### config.mk
export PLATFORM = asap7
export DESIGN_NAME = cp0
export DESIGN_NICKNAME = d
export VERILOG_FILES = /design/src/rtl/cp0.sv
export SDC_FILE = /design/constraint.sdc
export NUM_CORES = 1
export LEC_CHECK = 0
export BUFFER_PORTS_ARGS = -buffer_cell BUFx4_ASAP7_75t_R
export CAP_MARGIN = 30
export CORE_MARGIN = 2
export CORE_UTILIZATION = 45
export CORNER = TC
export DETAILED_ROUTE_END_ITERATION = 12
export PLACE_DENSITY = 0.68
export SLEW_MARGIN = 40
export SYNTH_ARGS = -nofsm -noshare
export SYNTH_HDL_FRONTEND = slang
export SYNTH_SLANG_ARGS = --single-unit
### constraint.sdc
# times in ps, capacitances in fF
create_clock -name clk -period 490 [get_ports clk]
set_input_delay 73.5 -clock clk [delete_from_list [all_inputs] [get_ports clk]]
set_output_delay 73.5 -clock clk [all_outputs]
set_load 10 [all_outputs]
### src/rtl/cp0.sv
// CP0 coprocessor: Count/Compare timer, Status, Cause and EPC registers,
// exception entry/return sequencing and the timer interrupt request.
module cp0 (
    input  logic        clk,
    input  logic        reset,
    input  logic        mfc0,
    input  logic        mtc0,
    input  logic [31:0] pc,
    input  logic [4:0]  rd,
    input  logic [31:0] wdata,
    input  logic        exception,
    input  logic        eret,
    input  logic [4:0]  cause,
    output logic [31:0] rdata,
    output logic [31:0] status,
    output logic [31:0] exc_addr,
    output logic        irq
);

    localparam logic [4:0]  RD_COUNT   = 5'd9;
    localparam logic [4:0]  RD_COMPARE = 5'd11;
    localparam logic [4:0]  RD_STATUS  = 5'd12;
    localparam logic [4:0]  RD_CAUSE   = 5'd13;
    localparam logic [4:0]  RD_EPC     = 5'd14;
    localparam logic [31:0] EXC_VECTOR = 32'h0040_0004;

    logic [31:0] count_q,    count_d;
    logic [31:0] compare_q,  compare_d;
    logic [31:0] status_q,   status_d;
    logic [31:0] epc_q,      epc_d;
    logic [4:0]  exc_code_q, exc_code_d;
    logic [1:0]  ip_sw_q,    ip_sw_d;
    logic        ip7_q,      ip7_d;
    logic [31:0] cause_val;

    // Cause only stores its live fields; every other bit is hard-wired to 0.
    assign cause_val = {16'b0, ip7_q, 5'b0, ip_sw_q, 1'b0, exc_code_q, 2'b0};

    // Next-state: exception beats eret beats mtc0; a dropped request does nothing.
    always_comb begin
        count_d    = count_q + 32'd1;
        compare_d  = compare_q;
        status_d   = status_q;
        epc_d      = epc_q;
        exc_code_d = exc_code_q;
        ip_sw_d    = ip_sw_q;
        // Timer match observed this cycle raises IP7 at the edge; only a Compare write clears it.
        ip7_d      = ip7_q | (count_q == compare_q);
        if (exception) begin
            epc_d      = pc;
            exc_code_d = cause;
            status_d   = {status_q[26:0], 5'b0};
        end else if (eret) begin
            status_d   = {5'b0, status_q[31:5]};
        end else if (mtc0) begin
            case (rd)
                RD_COUNT:   count_d  = wdata;
                RD_COMPARE: begin
                    compare_d = wdata;
                    ip7_d     = 1'b0;
                end
                RD_STATUS:  status_d = wdata;
                RD_CAUSE:   ip_sw_d  = wdata[9:8];
                RD_EPC:     epc_d    = wdata;
                default:    ;
            endcase
        end
    end

    // State registers with asynchronous clear.
    always_ff @(posedge clk or posedge reset) begin
        if (reset) begin
            count_q    <= '0;
            compare_q  <= '0;
            status_q   <= '0;
            epc_q      <= '0;
            exc_code_q <= '0;
            ip_sw_q    <= '0;
            ip7_q      <= 1'b0;
        end else begin
            count_q    <= count_d;
            compare_q  <= compare_d;
            status_q   <= status_d;
            epc_q      <= epc_d;
            exc_code_q <= exc_code_d;
            ip_sw_q    <= ip_sw_d;
            ip7_q      <= ip7_d;
        end
    end

    // Combinational mfc0 read port; unimplemented registers read 0.
    always_comb begin
        rdata = 32'b0;
        if (mfc0) begin
            case (rd)
                RD_COUNT:   rdata = count_q;
                RD_COMPARE: rdata = compare_q;
                RD_STATUS:  rdata = status_q;
                RD_CAUSE:   rdata = cause_val;
                RD_EPC:     rdata = epc_q;
                default:    rdata = 32'b0;
            endcase
        end
    end

    assign status   = status_q;
    assign exc_addr = eret ? epc_q : EXC_VECTOR;
    assign irq      = status_q[0] & status_q[15] & ip7_q;

endmodule

Word-level counts from Yosys, hierarchy flattened
Cells that the tools add are included.
Word-level totals
  register bits: 136
  input port bits: 80
  word-level logic and storage cells: 47
Operators by class
  $add $sub $neg: 1
  equality and inequality tests: 7
  muxes and demuxes: 19
  bitwise gates (word level): 5
  reduce and logical (&&, ||, !) cells: 8
Operators by type and width (count)
  32-bit two-way mux: 14
  32-bit one-hot mux with 5 select lines: 1
  32-bit by 1-bit adder with 32-bit output, second input constant: 1
  32-bit == test: 1
  5-bit by 4-bit == test with 1-bit output, second input constant: 5
  4-bit AND reduction: 2
  3-bit nonzero test: 2
  1-bit two-way mux: 4
  2-bit nonzero test: 2
  3-bit AND reduction: 1
  1-bit AND: 2
  2-bit != test, second input constant: 1
  1-bit inverter: 2
  2-bit AND reduction: 1
  1-bit OR: 1

Longest topological paths before layout
Gate-level depths: netlist of the first run.
  depth in word-level cells: 6
  mapped depth: 9
  gate-level depth less buffers: 6

Least setup slack after synthesis of the first run
No wires, ideal clock.
  path type: input port to output port
  start: input eret
  end: output exc_addr[10]
  arrival: 296.5 ps
  required time: 416.5 ps
  slack: 120.0 ps
  cell stages on the path: 6
  path buffers: 4
  cell sequence: BUFx2 > INVx1 > BUFx2 > BUFx2 > BUFx2 > NOR2x1
Between the ends
  cells in the longest elaborated chain, start to end: 1
Ends and longest elaborated chain
  start: declaration: line 12  | input logic eret,
  32-bit two-way mux: line 107  | assign exc_addr = eret ? epc_q : EXC_VECTOR;
  end: declaration: line 16  | output logic [31:0] exc_addr,
No other way between the ends.

Worst setup path after layout of the first run
  start: input rd[0]
  end: output rdata[24]
Between the ends
  cells in the longest elaborated chain, start to end: 3
Ends and longest elaborated chain
  start: declaration: line 9  | input logic [4:0] rd,
  5-bit by 4-bit == test with 1-bit output: line 95  | case (rd)
  32-bit one-hot mux with 5 select lines (*): line 95
  32-bit two-way mux (*): line 94  | if (mfc0) begin
  end: declaration: line 14  | output logic [31:0] rdata,
Mark *: on every way between the ends. The rest lies on a longest branch, timed or not.

==> impl_metrics.csv, run 1 <==
group,metric,value,unit
run_status,outcome,"finished clean",
routing,num_vias,10480,
setup_path,worstPathArrival,352,ps
cts,cts_tree,"done",
sta,skew,5.205,ps
job,cap_viol_max_count,0,
setup_path,worstPathRequired,417,ps
sta,fin_tns_setup,0,ps
synthesis,ys_types,31,
routing,detail-route-antenna-nets,0,
setup_path,start_kind,"input pin",
routing,drc_errors,0,
cts,clkLatencyLatePin,85,ps
setup_path,r2r_end,"count_q[25]",
cts,cts.path.max_buffers,2,
setup_path,critPathBufInv,3,
placement,io_buffers,176,
power,p_leak,127.8,nW
setup_path,critPathSlowestCell,"OR4x1",
sta,fmax,2.353,GHz
routing,via_per_inst,7.931,
sta,worstMarginPinSlew,150.9,ps
worst_hold_path,hp-class,"in2async",
routing,dr.pass1.iters,4,
global_route,grt_overflow_total,0,
final_layout,final_core_util,56.86,%
cts,clkTransAtPathRegs,16,ps
routing,wl_per_cell,2.933,um
global_route,grt_max_degree,76,
synthesis,synth-xor-area-share,4.924,%
cts,cts.sinks,136,
die,initial_core_util,46.08,%
setup_path,cp_common_cell,"BUFx4",
setup_path,path_max_fanout,15,
cts,numCtsBuffers,17,
sta,slew_headroom,52.83,%
cts,post_cts_resized,0,
global_route,grtUsageTotal,10.64,%
final_layout,final_nets,1268,
sta,drv_slew,0,
final_layout,drive_gt1_share,41.70,%
cts,post-cts-setup-buffers,0,
synthesis,synth_warnings,1,
synthesis,synthSimpleGateAreaFrac,18.37,%
synthesis,synth_seq_cells,136,
setup_path,crit_chain,"BUFx4 -> NAND2x1 -> OR4x1 -> BUFx3 -> OAI22x1 -> OA21x2 -> BUFx4",
sta,final.period_utilization,86.74,%
placement,hpwlAfterDp,2.865,mm
final_layout,postLayoutCellArea,156.8,um2
cts,cts_max_level,4,
synthesis,synth_compound_area_share,29.32,%
setup_path,worst_path_dominant_cell_family,"buffers and inverters",
final_layout,syn_to_final_growth,23.40,%
power,powerDensity,6720,nW/um2
cts,cts-root-buf,"BUFx4",
die,io_pins,177,
sta,grt_setup_unrepaired,"no",
die,row_count,61,
synthesis,synthesis.area,127.0,um2
setup_path,reg2regPathDepth,6,
routing,routed_wl,3.875,mm
die,die_x,20.80,um
sta,holdWs,15.22,ps
synthesis,synthFlopType,"DFFASRHQNx1",
synthesis,yosys.area_share.adder,0,%
synthesis,ys_seq_area_share,40.58,%
setup_path,reg2reg_slack,90,ps
power,power,1.053,mW
sta,fin_crit,425.0,ps
synthesis,synth_cells,906,
die,fp.dieH,20.80,um
synthesis,ys_async_sr_fraction,100.0,%
global_route,grt_pass1_wl,5.702,mm
sta,final-setup-viol-count,0,
setup_path,critPathMaxStageDelay,86,ps
setup_path,crit_path_end_kind,"primary output",
routing,drtIter0Drc,328,
die,die_area,432.7,um2
die,core,275.7,um2
sta,hold_violations,0,
setup_path,crit_type,"in2out",
cts,holdBufCountCts,0,
final_layout,antenna_cells,0,
global_route,grt_pass1_vias,9202,
synthesis,avgSynthCellArea,0.1402,um2
final_layout,n_fill_cell,1536,
placement,place_congestion,0.5876,
placement,placed_area,151.4,um2
setup_path,rr_startpoint,"count_q[1]",
synthesis,synth_comb_area_leader,"compound AO/OA/AOI/OAI gates",
power,max-vdd-ir-drop,2.435,mV
-- sequential cells by signal (all words and copies together), names as in the netlist --
register	flops
status	32
compare_q	32
epc_q	32
ip7_q	1
ip_sw_q	2
exc_code_q	5
count_q	32
-- per-layer routing --
metal	up-vias	share of wire, %	wire length [um]	global-route usage, %
M2	5808	35	1359	24.38
M5	0	4.2	164	3.027
M3	918	48	1850	20.97
M1	3607	-	-	-
M4	144	13	500	3.627
M7	-	0	0	0
M6	0	0	0	0
-- worst min-delay path, stage by stage --
cell,delay (ps)
BUFx2,15
BUFx4,25
INVx4,17
-- how the worst max path moves through the flow --
stage	startpoint	endpoint	depth (start not counted)
finish	rd[0]	rdata[24]	7
global route	rd[0]	rdata[21]	7
CTS	rd[0]	rdata[24]	7
detailed placement	rd[0]	rdata[24]	7
global placement	rd[0]	rdata[23]	7
floorplan	reset	compare_q[0]	1
-- power by group --
part	leakage [nW]	total, mW	switching (mW)	internal, mW
Clock	6.56	0.307	0.141	0.166
Combinational	97.0	0.359	0.189	0.170
Sequential	24.2	0.387	0.0647	0.322
-- cells in the final DEF, fill, tap and decap left out, drive strengths merged --
cell type  count
TIEHI        136
OAI21         12
NAND2         52
AO22           1
OR2           40
OA222         14
AND3          20
AO21         101
AOI21          1
NOR2          55
AND2          45
BUF          224
DFFASRHQN    136
XNOR2          4
OR5            8
AND4           1
OR3           16
OA22           1
OAI22         58
XOR2          35
OA211         26
AOI211         7
OA21          95
OR4           23
AO221         12
INV           76
-- stage by stage --
stage	std cells	setup slack, ps
after global routing	1321	59.74
after CTS	1318	71.13
after global placement	1288	73.30
after detailed placement	1288	71.44
after floorplan	1041	49.37
final	1321	64.96
-- cells in the mapped netlist, types with 7 or more instances --
| master | count | area [um2] |
|---|---|---|
| OAI22x1 | 58 | 8.456 |
| OR3x1 | 16 | 1.400 |
| AOI211x1 | 7 | 1.225 |
| INVx1 | 65 | 2.843 |
| NAND2x1 | 52 | 4.549 |
| AND2x2 | 45 | 3.937 |
| XOR2x2 | 35 | 5.613 |
| OA211x2 | 26 | 3.033 |
| OA21x2 | 95 | 9.696 |
| OA222x2 | 14 | 2.449 |
| OR5x1 | 8 | 0.9331 |
| OR2x2 | 40 | 3.499 |
| AO221x1 | 12 | 1.750 |
| AND3x1 | 20 | 1.750 |
| OR4x1 | 22 | 2.245 |
| NOR2x1 | 55 | 4.811 |
| DFFASRHQNx1 | 136 | 51.55 |
| BUFx2 | 74 | 5.395 |
| AO21x1 | 100 | 8.748 |
| OAI21x1 | 12 | 1.400 |
-- area by class of cell --
cell class | instances | area [um2] | area share, %
inverter | 65 | 2.916 | 1.860
tap | 122 | 3.558 | 2.269
timing repair buffer | 205 | 21.30 | 13.59
tie | 136 | 5.949 | 3.795
clock inverter | 11 | 0.9185 | 0.5859
sequential | 136 | 51.55 | 32.89
clock buffer | 19 | 3.718 | 2.372
multi-input combinational | 627 | 66.85 | 42.64
-- cell families after synthesis --
kind of cell / Yosys count
xor gates and xnor gates: 39
DFF: 136
and+or+nand+nor: 260
AOI/OAI and AO/OA: 328
buffers and inverters: 142
other: 1
Note: power is estimated with default switching activity, not from simulation.
==> run 2, diff against run 1 <==
- ABC_AREA: default -> 1
- PLACE_DENSITY: 0.68 -> 0.67
- TNS_END_PERCENT: default -> 20
==> run 2 against run 1 <==
Die area up 8.1%; first-iteration DRC count decreased by 21%; count of clock-buffer cells in the layout rose by 2; combinational power is 18% higher; largest power group is now combinational cells; register-to-register slack better by 96 ps.
==> impl_metrics.csv, run 2 <==
group,metric,value,unit
synthesis,synth_top_area_share,36.86,%
global_route,grt_pass1_vias,9821,
sta,timing.final.ws_setup,93.35,ps
worst_hold_path,hp-class,"in2async",
final_layout,antenna_cells,0,
die,io_pins,177,
sta,hold_violations,0,
cts,post_cts_resized,0,
setup_path,critPathMaxStageDelay,43,ps
final_layout,drive_gt1_share,27.70,%
routing,drtIter0Drc,258,
global_route,grt_overflow_total,0,
synthesis,synth_seq_cells,136,
sta,skew,6.312,ps
die,die_x,21.63,um
routing,wl_m3,1.988,mm
placement,place_congestion,0.5904,
synthesis,yosys-top-cells-count,"NOR2x1 (190), AO21x1 (151), INVx1 (147)",
routing,routed_wl,4.078,mm
cts,cts.path.max_buffers,2,
job,cap_viol_max_count,0,
synthesis,synth_cells,1080,
final_layout,postLayoutCellArea,169.0,um2
sta,fin_crit,396.7,ps
final_layout,syn_to_final_growth,20.86,%
power,powerDensity,6750,nW/um2
cts,holdBufCountCts,0,
setup_path,reg2reg_slack,186,ps
sta,holdWs,11.36,ps
power,power,1.141,mW
placement,preCtsSetupSlack,90.63,ps
cts,post-cts-setup-buffers,0,
setup_path,critPathSlowestCell,"BUFx6f",
synthesis,synth_area_leaders,"DFFASRHQNx1 (37%), NOR2x1 (12%), AO21x1 (9.4%)",
cts,cts.sinks,136,
power,max-vdd-ir-drop,2.531,mV
sta,final.period_utilization,80.95,%
cts,clkTransAtPathRegs,17,ps
die,initial_core_util,46.12,%
final_layout,layout_commonest_cell,"NOR2x1",
setup_path,crit_type,"in2out",
setup_path,worstPathArrival,323,ps
setup_path,r2r_end,"count_q[24]",
die,fp.dieH,21.63,um
setup_path,crit_path_start,"rd[3]",
synthesis,synth_warnings,1,
sta,grt_setup_unrepaired,"no",
sta,drv_slew,0,
cts,clkLatencyLatePin,86,ps
synthesis,synthFlopType,"DFFASRHQNx1",
sta,worstMarginPinSlew,135.2,ps
setup_path,rr_startpoint,"count_q[0]",
sta,slew_headroom,57.76,%
synthesis,ys_types,34,
synthesis,yosysMostFrequentCell,"NOR2x1",
placement,io_buffers,176,
cts,cts_tree,"done",
routing,dr.pass1.iters,4,
sta,fin_tns_setup,0,ps
placement,hpwlAfterDp,3.105,mm
placement,dp_cells,1474,
die,die_area,467.8,um2
power,p_leak,129.9,nW
die,row_count,64,
final_layout,final_cell_mix,"NOR2x1 (190), BUFx4 (177), AO21x1 (149), INVx1 (146)",
final_layout,final_nets,1448,
sta,fmax,2.521,GHz
synthesis,ys_seq_area_share,36.86,%
run_status,outcome,"finished clean",
routing,detail-route-antenna-nets,0,
final_layout,final_core_util,55.74,%
routing,dr_wl_m4,539,um
setup_path,crit_path_end,"rdata[19]",
setup_path,crit_chain,"BUFx4 -> NAND2x1 -> OR2x2 -> NOR2x1 -> BUFx6f -> AO22x1 -> OA21x2 -> BUFx4",
synthesis,ys_async_sr_fraction,100.0,%
final_layout,final_cell_count_no_fill,1507,
setup_path,cp_common_cell,"BUFx4",
routing,num_vias,10990,
synthesis,synthesis.area,139.9,um2
setup_path,start_kind,"input pin",
setup_path,reg2regPathDepth,7,
setup_path,path_max_fanout,18,
global_route,grtUsageTotal,10.51,%
global_route,grt_max_degree,68,
routing,via_per_inst,7.291,
synthesis,yosysTopAreaCell,"DFFASRHQNx1",
cts,numCtsBuffers,17,
die,core,303.3,um2
setup_path,crit_path_end_kind,"primary output",
global_route,grt_pass1_wl,5.979,mm
routing,wl_m2,1.427,mm
sta,final-setup-viol-count,0,
cts,cts_max_level,4,
routing,wl_per_cell,2.706,um
routing,drc_errors,0,
cts,cts-root-buf,"BUFx4",
placement,placed_area,163.5,um2
setup_path,worstPathRequired,417,ps
synthesis,avgSynthCellArea,0.1295,um2
==> run 2: changes by cell type in the layout (fill, tap and decap cells not counted), sizes merged, moves of 10 or more <==
cell / change
OA222: -14
OR4: -23
NOR3: +10
OAI22: -58
AOI21: +24
OA211: -16
OA21: -55
INV: +82
AO22: +60
OR2: -35
NOR2: +141
NAND2: +16
XNOR2: +12
AO21: +50
==> run 2: routing by layer <==
metal / global-route usage, % / share of wire [%] / vias to the layer above
M1: - / - / 3958
M6: 0 / 0 / 0
M5: 2.161 / 3.0 / 0
M7: 0 / 0 / -
M4: 4.232 / 13 / 95
M2: 23.44 / 35 / 6158
M3: 21.35 / 49 / 776
==> run 2: critical path, delay by kind of cell <==
family / cells / cell delay, ps
buffers and inverters: 3 / 101
AOI/OAI and AO/OA: 2 / 56
and+or+nand+nor: 3 / 83
==> run 2: cells by family (layout without fill, tap and decap cells) <==
group | after synthesis | in the layout | share of synthesized area, %
other | 1 | 136 | 0.03128
xor gates and xnor gates | 48 | 48 | 5.525
DFF | 136 | 136 | 36.86
and+or+nand+nor | 361 | 361 | 23.77
AOI/OAI and AO/OA | 323 | 323 | 24.78
buffers and inverters | 211 | 375 | 9.028
==> run 2: final cells by class <==
type | instances | area [um2]
sequential | 136 | 51.55
inverter | 149 | 6.605
multi-input combinational | 732 | 75.66
clock inverter | 9 | 0.8165
tap | 128 | 3.732
clock buffer | 21 | 4.024
tie | 136 | 5.949
timing repair buffer | 196 | 20.69
fill | 1700 | 134.2
==> run 2: worst min-delay path by stage <==
| stage | startpoint | to | cells after the start |
|---|---|---|---|
| after floorplan | ip7_q | ip7_q | 1 |
| after global placement | ip7_q | ip7_q | 1 |
| after detailed placement | ip7_q | ip7_q | 1 |
| after CTS | cause[3] | exc_code_q[3] | 2 |
| after global routing | reset | exc_code_q[4] | 3 |
| final | reset | exc_code_q[4] | 3 |
==> run 2: power by group <==
group | internal [mW] | switching (mW)
clock network | 0.178 | 0.144
registers | 0.337 | 0.0604
logic | 0.183 | 0.238
total | 0.698 | 0.442
==> run 3, diff against run 2 <==
- clock period: 490 -> 390 ps (I/O delays scaled with it)
==> run 3 against run 2 <==
Hold slack got worse by 7.2 ps; flip-flop and latch count unchanged; die area unchanged; highest routed layer is now M7; wire length increased by 1.8%.
==> impl_metrics.csv, run 3 (synthesized netlist as in run 2, its figures left out) <==
group,metric,value,unit
power,max-vdd-ir-drop,2.920,mV
routing,dr_wl_m4,526,um
setup_path,worstPathRequired,332,ps
global_route,grt_pass1_vias,9801,
placement,preCtsSetupSlack,33.77,ps
cts,holdBufCountCts,6,
routing,detail-route-antenna-nets,0,
routing,num_vias,11080,
power,p_int,0.8771,mW
routing,drtIter0Drc,196,
die,die_area,467.8,um2
setup_path,critPathBufInv,2,
sta,fin_tns_setup,0,ps
setup_path,crit_chain,"INVx1 -> AOI221x1 -> AOI21x1 -> BUFx4",
final_layout,syn_to_final_growth,21.35,%
die,row_count,64,
cts,post-cts-setup-buffers,0,
cts,numCtsBuffers,17,
final_layout,final_cell_mix,"NOR2x1 (190), BUFx4 (177), AO21x1 (149), INVx1 (145)",
setup_path,path_max_fanout,4,
power,power_frac_comb,37.1,%
die,die_x,21.63,um
final_layout,antenna_cells,0,
final_layout,drive_gt1_share,28.45,%
power,powerDensity,8449,nW/um2
cts,cts.path.max_buffers,2,
global_route,grt_overflow_total,0,
placement,io_buffers,176,
run_status,outcome,"finished clean",
power,p_sw,0.5566,mW
worst_hold_path,hp-class,"in2async",
routing,wl_per_cell,2.730,um
power,clkPwrFrac,28.1,%
setup_path,worstPathArrival,292,ps
global_route,grt_pass1_wl,6.032,mm
routing,dr.pass1.iters,4,
sta,drv_slew,0,
routing,drc_errors,0,
die,initial_core_util,46.12,%
sta,skew,5.918,ps
cts,cts_tree,"done",
sta,timing.final.ws_setup,39.89,ps
cts,cts-root-buf,"BUFx4",
setup_path,worst_path_dominant_cell_family,"flip-flops",
power,p_leak,131.0,nW
routing,top_layer_used,"M7",
final_layout,final_cell_count_no_fill,1520,
die,core,303.3,um2
power,swShare,38.82,%
sta,worstMarginPinSlew,133.6,ps
setup_path,critPathMaxStageDelay,79,ps
power,p_seq_share,34.9,%
routing,wl_m2,1.502,mm
global_route,grtUsageTotal,10.61,%
sta,hold_violations,0,
setup_path,reg2reg_slack,89,ps
setup_path,rr_startpoint,"count_q[0]",
setup_path,crit_path_start,"count_q[15]",
cts,clkTransAtPathRegs,19,ps
final_layout,final_nets,1461,
routing,routed_wl,4.150,mm
cts,post_cts_resized,0,
placement,place_congestion,0.5990,
placement,hpwlAfterDp,3.161,mm
setup_path,crit_path_end_kind,"primary output",
setup_path,crit_type,"reg2out",
sta,fin_crit,350.1,ps
final_layout,n_fill_cell,1685,
global_route,grt_max_degree,75,
setup_path,critPathSlowestCell,"DFFASRHQNx1",
sta,grt_setup_unrepaired,"no",
placement,dp_cells,1483,
routing,wl_m3,1.979,mm
cts,cts.sinks,136,
sta,final-setup-viol-count,0,
job,cap_viol_max_count,0,
routing,via_per_inst,7.289,
setup_path,start_kind,"register",
die,io_pins,177,
cts,cts_max_level,4,
sta,slew_headroom,58.26,%
final_layout,layout_commonest_cell,"NOR2x1",
die,fp.dieH,21.63,um
sta,fmax,2.856,GHz
sta,final.period_utilization,89.77,%
cts,clkLatencyLatePin,85,ps
[run 3: per-layer routing]
metal  vias to the layer above  GRT usage [%]
M2                        6166          23.74
M7                           -         0.2558
M5                           2          2.299
M6                           2              0
M3                         808          21.54
M4                         120          3.923
M1                        3982              -
[run 3: area by class of cell]
type                    instances  area, um2  share of cell area (%)
multi-input cells             732      75.66                   44.58
clock inverters                10     0.8311                  0.4897
well taps                     128      3.732                   2.199
repair buffers                209      21.39                   12.60
flip-flops and latches        136      51.55                   30.38
tie cells                     136      5.949                   3.505
inverters                     149      6.619                   3.900
clock buffers                  20      3.980                   2.345
[run 3: final timing paths]
check | cells past startpoint | end
max | 4 | rdata[15]
min | 3 | epc_q[5]
max reg2reg | 7 | count_q[24]
min reg2reg | 1 | ip7_q
max in group asynchronous | 4 | compare_q[19]
min in group clk | 2 | compare_q[7]
[run 3: metrics by stage]
step	total power [mW]	hold slack (ps)	utilization, %	area, um2
after global placement	1.035	64.20	54.21	164.4
after floorplan	0.9161	61.73	-	145.8
after detailed placement	1.038	65.06	54.21	164.4
final	1.434	4.115	55.96	169.7
after global routing	1.473	0.1303	55.96	169.7
after CTS	1.436	2.613	55.94	169.6
[run 3: power groups by stage]
| stage | logic [mW] | clock network (mW) | registers, mW |
|---|---|---|---|
| 2_1_floorplan | 0.420 | 0 | 0.496 |
| 4_1_cts | 0.533 | 0.403 | 0.500 |
| 6_report | 0.532 | 0.402 | 0.500 |
| 3_5_place_dp | 0.530 | 0 | 0.507 |
| 3_3_place_gp | 0.528 | 0 | 0.507 |
| 5_1_grt | 0.553 | 0.415 | 0.505 |
[run 3: worst min-delay path, cell delays in order]
cell and delay, ps:
BUFx2 15, BUFx4 25, INVx4 25
